==> src/rtl/pipeline_mem_access.sv <==
// -----------------------------------------------------------------------------
// pipeline_mem_access
//   Memory-access stage of the 5-stage pipeline. Accepts one instruction per
//   cycle from the execute/memory register. Loads and stores become a
//   request/acknowledge transaction on the data-memory bus. Store data is
//   replicated into byte lanes, and load data is sign- or zero-extended.
//   Upstream stages are held with stall_o while a transaction is outstanding.
//   Misaligned accesses, illegal funct3 values and bus timeouts produce a
//   faulting writeback pulse instead of reaching memory.
//
//   Bus handshake: dmem_req_o is high for every WAIT cycle, and all dmem_*
//   outputs stay stable while it is high. A transfer completes in the first
//   cycle in which dmem_req_o and dmem_ack_i are both high. dmem_ack_i is
//   ignored when no request is outstanding.
//
// Ports
//   clk_i, reset_i       clock; asynchronous active-low reset
//   valid_i ... pc_i     instruction bundle from execute/memory
//   dmem_*_i / dmem_*_o  data-memory bus
//   stall_o              hold all upstream stages
//   wb_*_o, fault*_o     registered writeback bundle (one-cycle pulse)
//   dbg_state_o          FSM state (0 IDLE, 1 WAIT)
// -----------------------------------------------------------------------------
module pipeline_mem_access #(
  parameter int unsigned TIMEOUT_CYCLES = 255
) (
  input  logic        clk_i,
  input  logic        reset_i,
  input  logic        valid_i,
  input  logic        mem_read_i,
  input  logic        mem_write_i,
  input  logic [2:0]  funct3_i,
  input  logic [31:0] alu_result_i,
  input  logic [31:0] store_data_i,
  input  logic [31:0] pc_i,
  input  logic [4:0]  rd_i,
  input  logic        reg_write_i,
  input  logic [1:0]  dmem_to_reg_i,
  input  logic [31:0] dmem_rdata_i,
  input  logic        dmem_ack_i,
  output logic        dmem_req_o,
  output logic        dmem_we_o,
  output logic [31:0] dmem_addr_o,
  output logic [31:0] dmem_wdata_o,
  output logic [3:0]  dmem_be_o,
  output logic        stall_o,
  output logic        wb_valid_o,
  output logic [4:0]  wb_rd_o,
  output logic        wb_reg_write_o,
  output logic [31:0] wb_data_o,
  output logic        fault_o,
  output logic [1:0]  fault_code_o,
  output logic        dbg_state_o
);

  typedef enum logic {S_IDLE = 1'b0, S_WAIT = 1'b1} state_t;

  localparam logic [9:0] LAST_CNT = 10'(TIMEOUT_CYCLES - 1);

  state_t      r_state, w_next_state;
  logic [9:0]  r_cnt;
  logic [31:0] r_addr, r_pc, r_wdata;
  logic [2:0]  r_funct3;
  logic        r_we, r_reg_write;
  logic [3:0]  r_be;
  logic [4:0]  r_rd;
  logic [1:0]  r_sel;

  logic        r_wb_valid, r_wb_reg_write, r_fault;
  logic [4:0]  r_wb_rd;
  logic [31:0] r_wb_data;
  logic [1:0]  r_fault_code;

  // Decode of the incoming instruction; both read and write high counts as a load.
  logic        w_is_load, w_is_store, w_is_mem, w_f3_ok, w_align_ok;
  logic [3:0]  w_be;
  logic [31:0] w_wdata;

  assign w_is_load  = mem_read_i;
  assign w_is_store = mem_write_i & ~mem_read_i;
  assign w_is_mem   = w_is_load | w_is_store;

  always_comb begin
    w_f3_ok = 1'b0;
    case (funct3_i)
      3'b000, 3'b001, 3'b010: w_f3_ok = 1'b1;
      3'b100, 3'b101:         w_f3_ok = w_is_load;
      default:                w_f3_ok = 1'b0;
    endcase
  end

  always_comb begin
    w_align_ok = 1'b1;
    case (funct3_i[1:0])
      2'b01:   w_align_ok = ~alu_result_i[0];
      2'b10:   w_align_ok = (alu_result_i[1:0] == 2'b00);
      default: w_align_ok = 1'b1;
    endcase
  end

  always_comb begin
    w_be    = 4'b1111;
    w_wdata = 32'h0;
    if (w_is_store) begin
      case (funct3_i[1:0])
        2'b00: begin
          w_be    = 4'b0001 << alu_result_i[1:0];
          w_wdata = {4{store_data_i[7:0]}};
        end
        2'b01: begin
          w_be    = 4'b0011 << alu_result_i[1:0];
          w_wdata = {2{store_data_i[15:0]}};
        end
        default: begin
          w_be    = 4'b1111;
          w_wdata = store_data_i;
        end
      endcase
    end
  end

  // Load extraction uses the latched low address bits of the outstanding access.
  logic [31:0] w_byte_sh, w_half_sh, w_load_data;
  assign w_byte_sh = dmem_rdata_i >> {r_addr[1:0], 3'b000};
  assign w_half_sh = dmem_rdata_i >> {r_addr[1], 4'b0000};

  always_comb begin
    case (r_funct3)
      3'b000:  w_load_data = {{24{w_byte_sh[7]}}, w_byte_sh[7:0]};
      3'b001:  w_load_data = {{16{w_half_sh[15]}}, w_half_sh[15:0]};
      3'b100:  w_load_data = {24'h0, w_byte_sh[7:0]};
      3'b101:  w_load_data = {16'h0, w_half_sh[15:0]};
      default: w_load_data = dmem_rdata_i;
    endcase
  end

  function automatic logic [31:0] wb_mux(input logic [1:0] sel, input logic [31:0] alu,
                                         input logic [31:0] pc, input logic [31:0] ld);
    case (sel)
      2'b01:   wb_mux = ld;
      2'b10:   wb_mux = pc + 32'd4;
      default: wb_mux = alu;
    endcase
  endfunction

  logic        w_latch, w_stall;
  logic        w_wb_valid_d, w_wb_reg_write_d, w_fault_d;
  logic [4:0]  w_wb_rd_d;
  logic [31:0] w_wb_data_d;
  logic [1:0]  w_fault_code_d;

  always_comb begin
    w_next_state     = r_state;
    w_latch          = 1'b0;
    w_stall          = 1'b0;
    w_wb_valid_d     = 1'b0;
    w_wb_rd_d        = r_wb_rd;
    w_wb_reg_write_d = r_wb_reg_write;
    w_wb_data_d      = r_wb_data;
    w_fault_d        = 1'b0;
    w_fault_code_d   = 2'b00;
    case (r_state)
      S_IDLE: begin
        if (valid_i) begin
          if (!w_is_mem) begin
            w_wb_valid_d     = 1'b1;
            w_wb_rd_d        = rd_i;
            w_wb_reg_write_d = reg_write_i;
            w_wb_data_d      = wb_mux(dmem_to_reg_i, alu_result_i, pc_i, 32'h0);
          end else if (!(w_f3_ok && w_align_ok)) begin
            w_wb_valid_d     = 1'b1;
            w_wb_rd_d        = rd_i;
            w_wb_reg_write_d = 1'b0;
            w_wb_data_d      = 32'h0;
            w_fault_d        = 1'b1;
            w_fault_code_d   = 2'b01;
          end else begin
            w_latch      = 1'b1;
            w_stall      = 1'b1;
            w_next_state = S_WAIT;
          end
        end
      end
      S_WAIT: begin
        if (dmem_ack_i) begin
          w_wb_valid_d     = 1'b1;
          w_wb_rd_d        = r_rd;
          w_wb_reg_write_d = r_reg_write;
          w_wb_data_d      = wb_mux(r_sel, r_addr, r_pc, w_load_data);
          w_next_state     = S_IDLE;
        end else if (r_cnt == LAST_CNT) begin
          // Final request cycle: drop the stall so upstream advances with the fault.
          w_wb_valid_d     = 1'b1;
          w_wb_rd_d        = r_rd;
          w_wb_reg_write_d = 1'b0;
          w_wb_data_d      = 32'h0;
          w_fault_d        = 1'b1;
          w_fault_code_d   = 2'b10;
          w_next_state     = S_IDLE;
        end else begin
          w_stall = 1'b1;
        end
      end
      default: w_next_state = S_IDLE;
    endcase
  end

  always_ff @(posedge clk_i or negedge reset_i) begin
    if (!reset_i) r_state <= S_IDLE;
    else          r_state <= w_next_state;
  end

  always_ff @(posedge clk_i or negedge reset_i) begin
    if (!reset_i) begin
      r_cnt          <= 10'd0;
      r_addr         <= 32'h0;
      r_pc           <= 32'h0;
      r_wdata        <= 32'h0;
      r_funct3       <= 3'b000;
      r_we           <= 1'b0;
      r_reg_write    <= 1'b0;
      r_be           <= 4'b0000;
      r_rd           <= 5'd0;
      r_sel          <= 2'b00;
      r_wb_valid     <= 1'b0;
      r_wb_reg_write <= 1'b0;
      r_wb_rd        <= 5'd0;
      r_wb_data      <= 32'h0;
      r_fault        <= 1'b0;
      r_fault_code   <= 2'b00;
    end else begin
      if (r_state == S_WAIT && w_next_state == S_WAIT) r_cnt <= r_cnt + 10'd1;
      else                                             r_cnt <= 10'd0;
      if (w_latch) begin
        r_addr      <= alu_result_i;
        r_pc        <= pc_i;
        r_wdata     <= w_wdata;
        r_funct3    <= funct3_i;
        r_we        <= w_is_store;
        r_reg_write <= reg_write_i;
        r_be        <= w_be;
        r_rd        <= rd_i;
        r_sel       <= dmem_to_reg_i;
      end
      r_wb_valid     <= w_wb_valid_d;
      r_wb_reg_write <= w_wb_reg_write_d;
      r_wb_rd        <= w_wb_rd_d;
      r_wb_data      <= w_wb_data_d;
      r_fault        <= w_fault_d;
      r_fault_code   <= w_fault_code_d;
    end
  end

  assign dmem_req_o     = (r_state == S_WAIT);
  assign dmem_we_o      = r_we;
  assign dmem_addr_o    = {r_addr[31:2], 2'b00};
  assign dmem_wdata_o   = r_wdata;
  assign dmem_be_o      = r_be;
  assign stall_o        = w_stall;
  assign wb_valid_o     = r_wb_valid;
  assign wb_rd_o        = r_wb_rd;
  assign wb_reg_write_o = r_wb_reg_write;
  assign wb_data_o      = r_wb_data;
  assign fault_o        = r_fault;
  assign fault_code_o   = r_fault_code;
  assign dbg_state_o    = r_state;

endmodule
==> config.mk <==
export PLATFORM = ihp-sg13g2
export DESIGN_NAME = pipeline_mem_access
export DESIGN_NICKNAME = d
export VERILOG_FILES = /design/src/rtl/pipeline_mem_access.sv
export SDC_FILE = /design/constraint.sdc
export NUM_CORES = 1
export LEC_CHECK = 0
export ABC_AREA = 1
export BUFFER_PORTS_ARGS = -buffer_cell sg13g2_buf_1
export CORE_MARGIN = 20
export CORE_UTILIZATION = 45
export DETAILED_ROUTE_END_ITERATION = 6
export PLACE_DENSITY_LB_ADDON = 0.15
export SETUP_SLACK_MARGIN = 0.05
export SLEW_MARGIN = 25
export SYNTH_ARGS = -nofsm -noshare
export SYNTH_HDL_FRONTEND = slang
export SYNTH_SLANG_ARGS = --single-unit
==> constraint.sdc <==
create_clock -name clk_i -period 4.8 [get_ports clk_i]
set_input_delay 0.24 -clock clk_i [delete_from_list [all_inputs] [get_ports clk_i]]
set_output_delay 0.24 -clock clk_i [all_outputs]
set_load 0.02 [all_outputs]
==> results of run 1 <==
-- worst max-delay path: cells and delay by family, from the launching register on --
family / cells / cell delay (ps)
and+or+nand+nor: 16 / 2160
buffers and inverters: 1 / 60
AOI/OAI and AO/OA: 1 / 150
DFF: 1 / 200
-- power breakdown --
| group | switching (uW) | internal [uW] |
|---|---|---|
| sequential | 118 | 2230 |
| clock | 465 | 991 |
| combinational | 582 | 325 |
-- synth_stat cells --
| cell type | number |
|---|---|
| buf_1 | 94 |
| mux2_1 | 41 |
| nand3b_1 | 4 |
| nand2b_1 | 20 |
| a21o_1 | 11 |
| a22oi_1 | 43 |
| xnor2_1 | 2 |
| tielo | 1 |
| nor3_1 | 20 |
| inv_1 | 139 |
| nor2b_1 | 13 |
| nand2_1 | 231 |
| nor3_2 | 6 |
| a21oi_1 | 96 |
| buf_8 | 2 |
| or2_1 | 1 |
| buf_2 | 1 |
| a221oi_1 | 15 |
| nand3_1 | 51 |
| nor2_2 | 12 |
| nand4_1 | 18 |
| nor2_1 | 96 |
| nand2_2 | 14 |
| o21ai_1 | 116 |
| dfrbpq_1 | 165 |
-- layer usage --
layer   global-route usage (%)  part of all wire [%]  up-vias
Metal3                    18.6                    47      221
Metal5                       0                 0.051        -
Metal1                       -                     -     4754
Metal2                    26.4                    49     4180
Metal4                   0.494                   3.7        2
-- per-stage QoR --
step	util [%]	hold slack, ps
4_1_cts	55.8	13.6
3_3_place_gp	51.6	277
3_5_place_dp	51.6	280
6_report	55.8	44.9
2_1_floorplan	-	259
5_1_grt	55.8	22.7
-- flip-flops by register name, summed over array words and instances (netlist names), 2 cells and up --
register / flops
dmem_wdata_o: 32
r_funct3: 3
r_cnt: 10
r_pc: 32
wb_rd_o: 5
fault_code_o: 2
r_rd: 5
r_addr: 32
dmem_be_o: 4
r_sel: 2
wb_data_o: 32
-- logic make-up (layout without fill, tap and decap cells) --
| kind of cell | after synthesis | after routing | share of synthesized area (%) |
|---|---|---|---|
| other cells | 1 | 2 | 0.0425 |
| mux | 41 | 41 | 4.36 |
| simple gates | 486 | 486 | 23.2 |
| xor+xnor | 2 | 2 | 0.170 |
| compound gates | 281 | 281 | 16.1 |
| flops | 165 | 165 | 47.4 |
| buf+inv | 236 | 556 | 8.76 |
-- cell type report --
class | instances | area, sq um
clock buffers | 49 | 1500
clock inverters | 5 | 27.2
fillers | 2145 | 16200
inverters | 139 | 757
multi-input cells | 810 | 7480
flip-flops and latches | 165 | 8080
tie cells | 2 | 14.5
repair buffers | 363 | 2630
-- how the worst max path moves through the flow --
| stage | slack, ps | cells past startpoint | startpoint | to |
|---|---|---|---|---|
| after floorplan | 2530 | 26 | pc_i[4] | wb_data_o[29] |
| after global placement | 2100 | 27 | pc_i[2] | wb_data_o[31] |
| after detailed placement | 2010 | 27 | pc_i[2] | wb_data_o[29] |
| after CTS | 2170 | 18 | r_pc[2] | wb_data_o[29] |
| after global routing | 1860 | 18 | r_pc[3] | wb_data_o[29] |
| final | 2130 | 18 | r_pc[2] | wb_data_o[29] |
==> results.cfg, run 1 <==
[status]
status = finished, violations left
violations = fanout limit

[sta]
max_freq_ghz = 0.374
max_slew_margin_pct = 66.2
rsz0062_at_grt = no
drv_slew = 0
hold_viol = 0
min_period_ps = 2670
setup_ws_ps = 2130
drv_fanout = 1
skew_ps = 6.44
fin_crit_sh_pct = 55.6
worst_slew_pin_slew_ps = 847
setup_tns_ps = 0
setup_viol = 0

[worst_setup_path]
r2r_end = wb_data_o[29]
required_ps = 5060
reg2reg_from = r_pc[2]
cp_max_fo = 4
cp_common_cell = nor3_2
critPathLaunchType = flop
crit_slowest_cell = nand4_1
path_class = flop to flop
path_cells = nand2_2 > nor3_2 > nand4_1 > nor3_2 > nand4_1 > nor3_2 > nand4_1 > nor3_2 > nand4_1 > nor3_2 > nand2_2 > inv_1 > nand2_1 > nand2_1 > nand3b_1 > a21oi_1 > nor2_2 > nor2_2
worst-endpoint-arrival_ps = 2930
max_stage_delay_ps = 280
r2r_setup_slack_ps = 2130
rr_worst_depth = 18
setup.worst_path.end_class = flop

[run]
maxCapViolations = 0

[hold_path]
min_from = store_data_i[0]
hold_end = dmem_wdata_o[0]
hold_class = primary input to flop
worstHoldPathCells = 3

[drt]
ant_nets = 0
postRouteWirelength_mm = 46.8
routed_via_density = 5.97
drtIter0Drc = 487
dr.pass1.iters = 5
wirelength_metal2_mm = 23.0
drc = 0
dr_wl_metal3_mm = 22.1
wire_per_inst_um = 30.6
vias = 9157
metal4_length_mm = 1.75

[die]
tap_cells = 0
initial_core_util_pct = 46.4
die_area_sq_um = 55100
core_sq_um = 36700
io_pins = 259
rows = 50
die_y_um = 235
die_w_um = 235

[power_and_ir_drop]
powerDensity_nw_per_um2 = 230
p_leak_uw = 1.11
power_uw = 4710
ir_drop_uv = 4590

[global_route]
grt_pass1_vias = 9575
grt_pass1_wl_mm = 69.4
track_usage_pct = 11.2
antenna_found_initial = 0
grt_max_degree = 17
overflow = 0

[placement]
place_area_sq_um = 19000
globalplace.congestion = 0.594
post-place-ws_ps = 2010
port_buffers = 256
dp.final_hpwl_mm = 38.7
dp_cells = 1479

[cells_and_area]
postLayoutCellArea_sq_um = 20500
drive_gt1_share_pct = 5.28
final_common_cell = buf_1
n_antenna_cell = 0
syn2layout_area_growth_pct = 20.1
stdcell_count = 1533
final_cell_mix = buf_1, nand2_1, dfrbpq_1
finalNetCount = 1675

[clocking]
clkSinkCount = 165
htreeDepth = 5
path_clk_slew_ps = 30
clockBufferDepth = 3
cts_root_buffer = buf_8
clk_latency_ps = 380
cts_setup_buffers = 0
cts_tree = built
cts_buffers = 49
post_cts_resize_count = 0
cts_hold_buffers = 0

[yosys]
yosysTopAreaCell = dfrbpq_1
avgSynthCellArea_sq_um = 14.1
syn_area_sq_um = 17100
synth_seq_cells = 165
postSynthCellCount = 1212
yosys_warnings = 1
netlist_top_cells_area = dfrbpq_1, nand2_1, o21ai_1
synth-seq-area-share_pct = 47.4
synth_cell_type_count = 25
synth_top_area_share_pct = 47.4
No activity file was read; power rests on OpenSTA's default activity.
==> run 2, diff against run 1 <==
- clock period: 4.8 -> 2.5 ns (I/O delays scaled with it)
==> results.cfg, run 2 (synthesized netlist as in run 1, its figures left out) <==
[clocking]
clkSinkCount = 165
cts_root_buffer = buf_8
clk_latency_ps = 370
htreeDepth = 5
path_clk_slew_ps = 30
clockBufferDepth = 3
cts_buffers = 49
cts_tree = built

[drt]
routed_via_density = 5.83
ant_nets = 0
drtIter0Drc = 468
wire_per_inst_um = 29.0
vias = 9680
dr.pass1.iters = 4
postRouteWirelength_mm = 48.2
wirelength_metal2_mm = 23.8
metal4_length_mm = 1.62
drc = 0
dr_wl_metal3_mm = 22.7

[cells_and_area]
fillers = 1985
final_cell_mix = buf_1, nand2_1, dfrbpq_1
n_antenna_cell = 0
final_common_cell = buf_1
postLayoutCellArea_sq_um = 22300
drive_gt1_share_pct = 5.96
multi_input_area_sq_um = 7510
regArea_sq_um = 8090
syn2layout_area_growth_pct = 30.6
stdcell_count = 1661
finalNetCount = 1803

[worst_setup_path]
r2r_setup_slack_ps = 30
rr_worst_depth = 19
r2r_end = wb_data_o[29]
setup.worst_path.end_class = flop
critPathLaunchType = flop
cp_common_cell = nor3_2
critPathTopFamily = simple AND/OR/NAND/NOR gates
path_buf_inv = 3
required_ps = 2750
worst-endpoint-arrival_ps = 2720
reg2reg_from = r_pc[4]
path_class = flop to flop
path_cells = inv_2 > nor3_2 > nand4_1 > nor3_2 > nand4_1 > buf_2 > nor3_2 > nand4_1 > nor3_2 > nand4_1 > nor3_2 > nand2_2 > inv_2 > nand2_2 > nand2_2 > nand3b_1 > a21oi_2 > nor2_2 > nor2_2
crit_slowest_cell = nand4_1
max_stage_delay_ps = 220
cp_max_fo = 4

[placement]
port_buffers = 256
dp.final_hpwl_mm = 38.8
globalplace.congestion = 0.594
place_area_sq_um = 19100
dp_cells = 1494

[status]
violations = fanout limit
status = finished, violations left

[hold_path]
hold_end = dmem_wdata_o[21]
min_from = store_data_i[21]
worstHoldPathCells = 4
hold_class = primary input to flop

[die]
initial_core_util_pct = 46.4
die_y_um = 235
io_pins = 259
core_sq_um = 36700
die_area_sq_um = 55100
rows = 50
die_w_um = 235
tap_cells = 0

[sta]
whs_ps = 17.7
max_freq_ghz = 0.404
drv_fanout = 1
fin_crit_sh_pct = 99.0
hold_viol = 0
drv_slew = 0
rsz0062_at_grt = yes
max_slew_margin_pct = 87.9
setup_viol = 0
skew_ps = 8.19
worst_slew_pin_slew_ps = 304
min_period_ps = 2470

[power_and_ir_drop]
p_leak_uw = 1.04
internal_power_uw = 6890
clockPowerShare_pct = 30.6
pwr-share-seq_pct = 49.1
p_sw_share_pct = 24.9
netSwitchingPower_uw = 2280
powerDensity_nw_per_um2 = 412
power_frac_comb_pct = 20.3
ir_drop_uv = 10700

[global_route]
grt_pass1_wl_mm = 71.0
antenna_found_initial = 0
grt_pass1_vias = 9951
grt_max_degree = 17
track_usage_pct = 11.4
overflow = 0

[run]
maxCapViolations = 0
-- run 2: cell types whose count changed in the layout (fill, tap and decap cells not counted), moves of 3 or more --
cell | previous run | this run
a21oi_2 | 0 | 3
dlygate4sd3_1 | 0 | 87
buf_1 | 363 | 398
inv_2 | 0 | 3
a21oi_1 | 96 | 93
buf_2 | 0 | 5
nand2_2 | 14 | 17
nand2_1 | 231 | 228
inv_1 | 144 | 141
-- run 2: how the worst max path moves through the flow --
stage,start,cells past startpoint,end
floorplan,pc_i[4],26,wb_data_o[29]
global placement,pc_i[4],27,wb_data_o[29]
detailed placement,pc_i[4],27,wb_data_o[29]
CTS,r_pc[3],18,wb_data_o[29]
global route,r_pc[4],19,wb_data_o[29]
finish,r_pc[4],19,wb_data_o[29]
-- run 2: layer usage --
metal / share of wire [%] / vias to the layer above / GRT usage, %
Metal3: 47 / 237 / 19.3
Metal4: 3.4 / 2 / 0.239
Metal5: 0.068 / - / 0
Metal2: 49 / 4433 / 26.7
Metal1: - / 5008 / -
-- run 2: timing repair --
item | 4_1_cts | 5_1_grt
endpoints found under the setup margin | 0 | 9
setup buffers | 0 | 26
hold endpoints to repair | 90 | 0
gates resized for setup | 0 | 15
hold buffers | 88 | 0
-- run 2: power by group through the flow --
stage / logic, uW / clock network (uW) / registers (uW)
after global placement: 1740 / 0 / 4520
after global routing: 2050 / 2940 / 4550
after floorplan: 1050 / 0 / 4570
after detailed placement: 1750 / 0 / 4530
after CTS: 1840 / 2820 / 4500
final: 1860 / 2800 / 4500
-- run 2: through the flow --
stage	setup WS (ps)	setup TNS, ps	power (uW)	util [%]
after global routing	-134	-672	9540	60.6
after detailed placement	-85.4	-189	6280	51.9
after CTS	69.9	0	9160	60.0
after floorplan	348	0	5620	-
final	25.4	0	9170	60.6
after global placement	29.5	0	6260	51.9
-- run 2: cell type report --
| cell class | count | share of cell area, % |
|---|---|---|
| flip-flops and latches | 165 | 36.3 |
| multi-input cells | 810 | 33.7 |
| repair buffers | 491 | 19.6 |
| clock buffers | 49 | 6.75 |
| inverters | 139 | 3.42 |
| clock inverters | 5 | 0.122 |
| tie cells | 2 | 0.0652 |
-- run 2: tightest hold or removal path, stage by stage --
cell     delay (ps)
buf_1            50
nand2_1          40
a21oi_1          60
a21o_1           80
==> run 3, diff against run 2 <==
- ABC_AREA: 1 -> not set
==> results.cfg, run 3 <==
[status]
status = finished, violations left
violations = fanout limit

[clocking]
cts_buffers = 49
cts_root_buffer = buf_8
clkSinkCount = 165
htreeDepth = 5
path_clk_slew_ps = 30
post_cts_resize_count = 0
cts_setup_buffers = 0
clk_latency_ps = 370
clockBufferDepth = 3
cts_tree = built

[placement]
globalplace.congestion = 0.609
port_buffers = 256
dp.final_hpwl_mm = 40.9
dp_cells = 1395
place_area_sq_um = 19800

[global_route]
overflow = 0
grt_pass1_wl_mm = 74.9
grt_pass1_vias = 10200
antenna_found_initial = 0
track_usage_pct = 11.4
grt_max_degree = 17

[worst_setup_path]
setup.worst_path.end_class = flop
path_class = flop to flop
cp_common_cell = buf_1
critPathLaunchType = flop
crit_slowest_cell = dfrbpq_1
max_stage_delay_ps = 210
path_cells = nand4_1 > nor4_1 > or2_1 > nand2_1 > buf_1 > buf_1 > buf_1 > a221oi_1 > a22oi_1 > a21o_1
cp_max_fo = 8
required_ps = 2760
worst-endpoint-arrival_ps = 2130

[yosys]
synth-seq-area-share_pct = 44.5
synth_cell_type_count = 37
postSynthCellCount = 1149
synth_top_area_share_pct = 44.5
synth_most_common_cell = dfrbpq_1
synth_seq_cells = 165
ys.flop_type = dfrbpq_1
yosysTopAreaCell = dfrbpq_1
avgSynthCellArea_sq_um = 15.8
synth_top_cells_by_count = dfrbpq_1, buf_1, o21ai_1
syn_area_sq_um = 18200
netlist_top_cells_area = dfrbpq_1, mux2_1, a22oi_1
yosys_warnings = 1

[power_and_ir_drop]
p_leak_uw = 1.19
power_uw = 9380
ir_drop_uv = 13200
powerDensity_nw_per_um2 = 418

[sta]
hold_viol = 0
max_freq_ghz = 0.532
drv_fanout = 1
max_slew_margin_pct = 79.6
fin_crit_sh_pct = 75.1
rsz0062_at_grt = no
setup_tns_ps = 0
drv_slew = 0
worst_slew_pin_slew_ps = 512
skew_ps = 6.24
min_period_ps = 1880
setup_viol = 0

[drt]
ant_nets = 0
postRouteWirelength_mm = 50.1
routed_via_density = 6.33
dr.pass1.iters = 5
vias = 9602
drtIter0Drc = 630
drc = 0
wire_per_inst_um = 33.1

[cells_and_area]
final_common_cell = buf_1
n_antenna_cell = 0
syn2layout_area_growth_pct = 23.6
postLayoutCellArea_sq_um = 22400
drive_gt1_share_pct = 4.15
stdcell_count = 1517
final_cell_mix = buf_1, dfrbpq_1, o21ai_1
finalNetCount = 1659
fillers = 2206

[die]
initial_core_util_pct = 46.0
die_w_um = 241
io_pins = 259
die_y_um = 241
tap_cells = 0
die_area_sq_um = 58000
rows = 52
core_sq_um = 39400

[hold_path]
hold_class = primary input to flop

[run]
maxCapViolations = 0
[run 3: power by group]
group,switching [uW],internal (uW)
registers,366,4300
clock network,892,1900
logic,1120,793
total,2380,7000
[run 3: worst paths after layout]
check / end / slack (ps) / from / depth (start not counted)
hold / removal: r_pc[20] / 20 / pc_i[20] / 2
setup reg to reg: wb_data_o[27] / 620 / r_cnt[6] / 10
hold reg to reg: wb_rd_o[4] / 280 / wb_rd_o[4] / 2
setup / recovery: wb_data_o[27] / 620 / r_cnt[6] / 10
min in group asynchronous: r_pc[18] / 120 / reset_i / 1
max in group asynchronous: dmem_wdata_o[8] / 1670 / reset_i / 4
[run 3: logic make-up (layout without fill, tap and decap cells)]
group / count (synthesis) / after routing / synth area share [%]
AO/OA/AOI/OAI: 306 / 306 / 17.1
other: 1 / 2 / 0.0400
buffers and inverters: 194 / 561 / 7.92
multiplexers: 97 / 97 / 9.71
XOR/XNOR: 63 / 63 / 5.04
flip-flops: 165 / 165 / 44.5
AND/OR/NAND/NOR: 323 / 323 / 15.7
[run 3: what timing repair did]
action / in CTS / in global routing
setup endpoints to repair: 0 / 0
hold buffers: 66 / 2
hold endpoints to repair: 71 / 2
[run 3: area by class of cell]
class | count | area, sq um | share of cell area [%]
Clock inverter | 5 | 27.2 | 0.121
Multi-Input combinational cell | 789 | 8620 | 38.4
Sequential cell | 165 | 8080 | 36.0
Timing Repair Buffer | 443 | 3840 | 17.1
Clock buffer | 49 | 1500 | 6.70
Tie cell | 2 | 14.5 | 0.0647
Inverter | 64 | 348 | 1.55
[run 3: metrics by stage]
step | hold WS (ps) | utilization (%) | setup WS, ps
3_3_place_gp | 271 | 50.2 | 571
4_1_cts | 0.00999 | 56.8 | 625
5_1_grt | 4.77 | 56.9 | 412
3_5_place_dp | 277 | 50.2 | 556
2_1_floorplan | 222 | - | 1080
6_report | 24.1 | 56.9 | 622
[run 3: worst max-delay path: cells and delay by family (launching register included)]
family	cells	cell delay [ps]
simple gates	4	700
compound gates	3	330
buf+inv	3	520
flops	1	210
[run 3: routing by layer]
| layer | vias to the layer above | global-route usage, % | wire length [um] |
|---|---|---|---|
| Metal3 | 259 | 19.7 | 24800 |
| Metal1 | 4863 | - | - |
| Metal2 | 4476 | 26.3 | 23500 |
| Metal5 | - | 0 | 41 |
| Metal4 | 4 | 0.165 | 1730 |
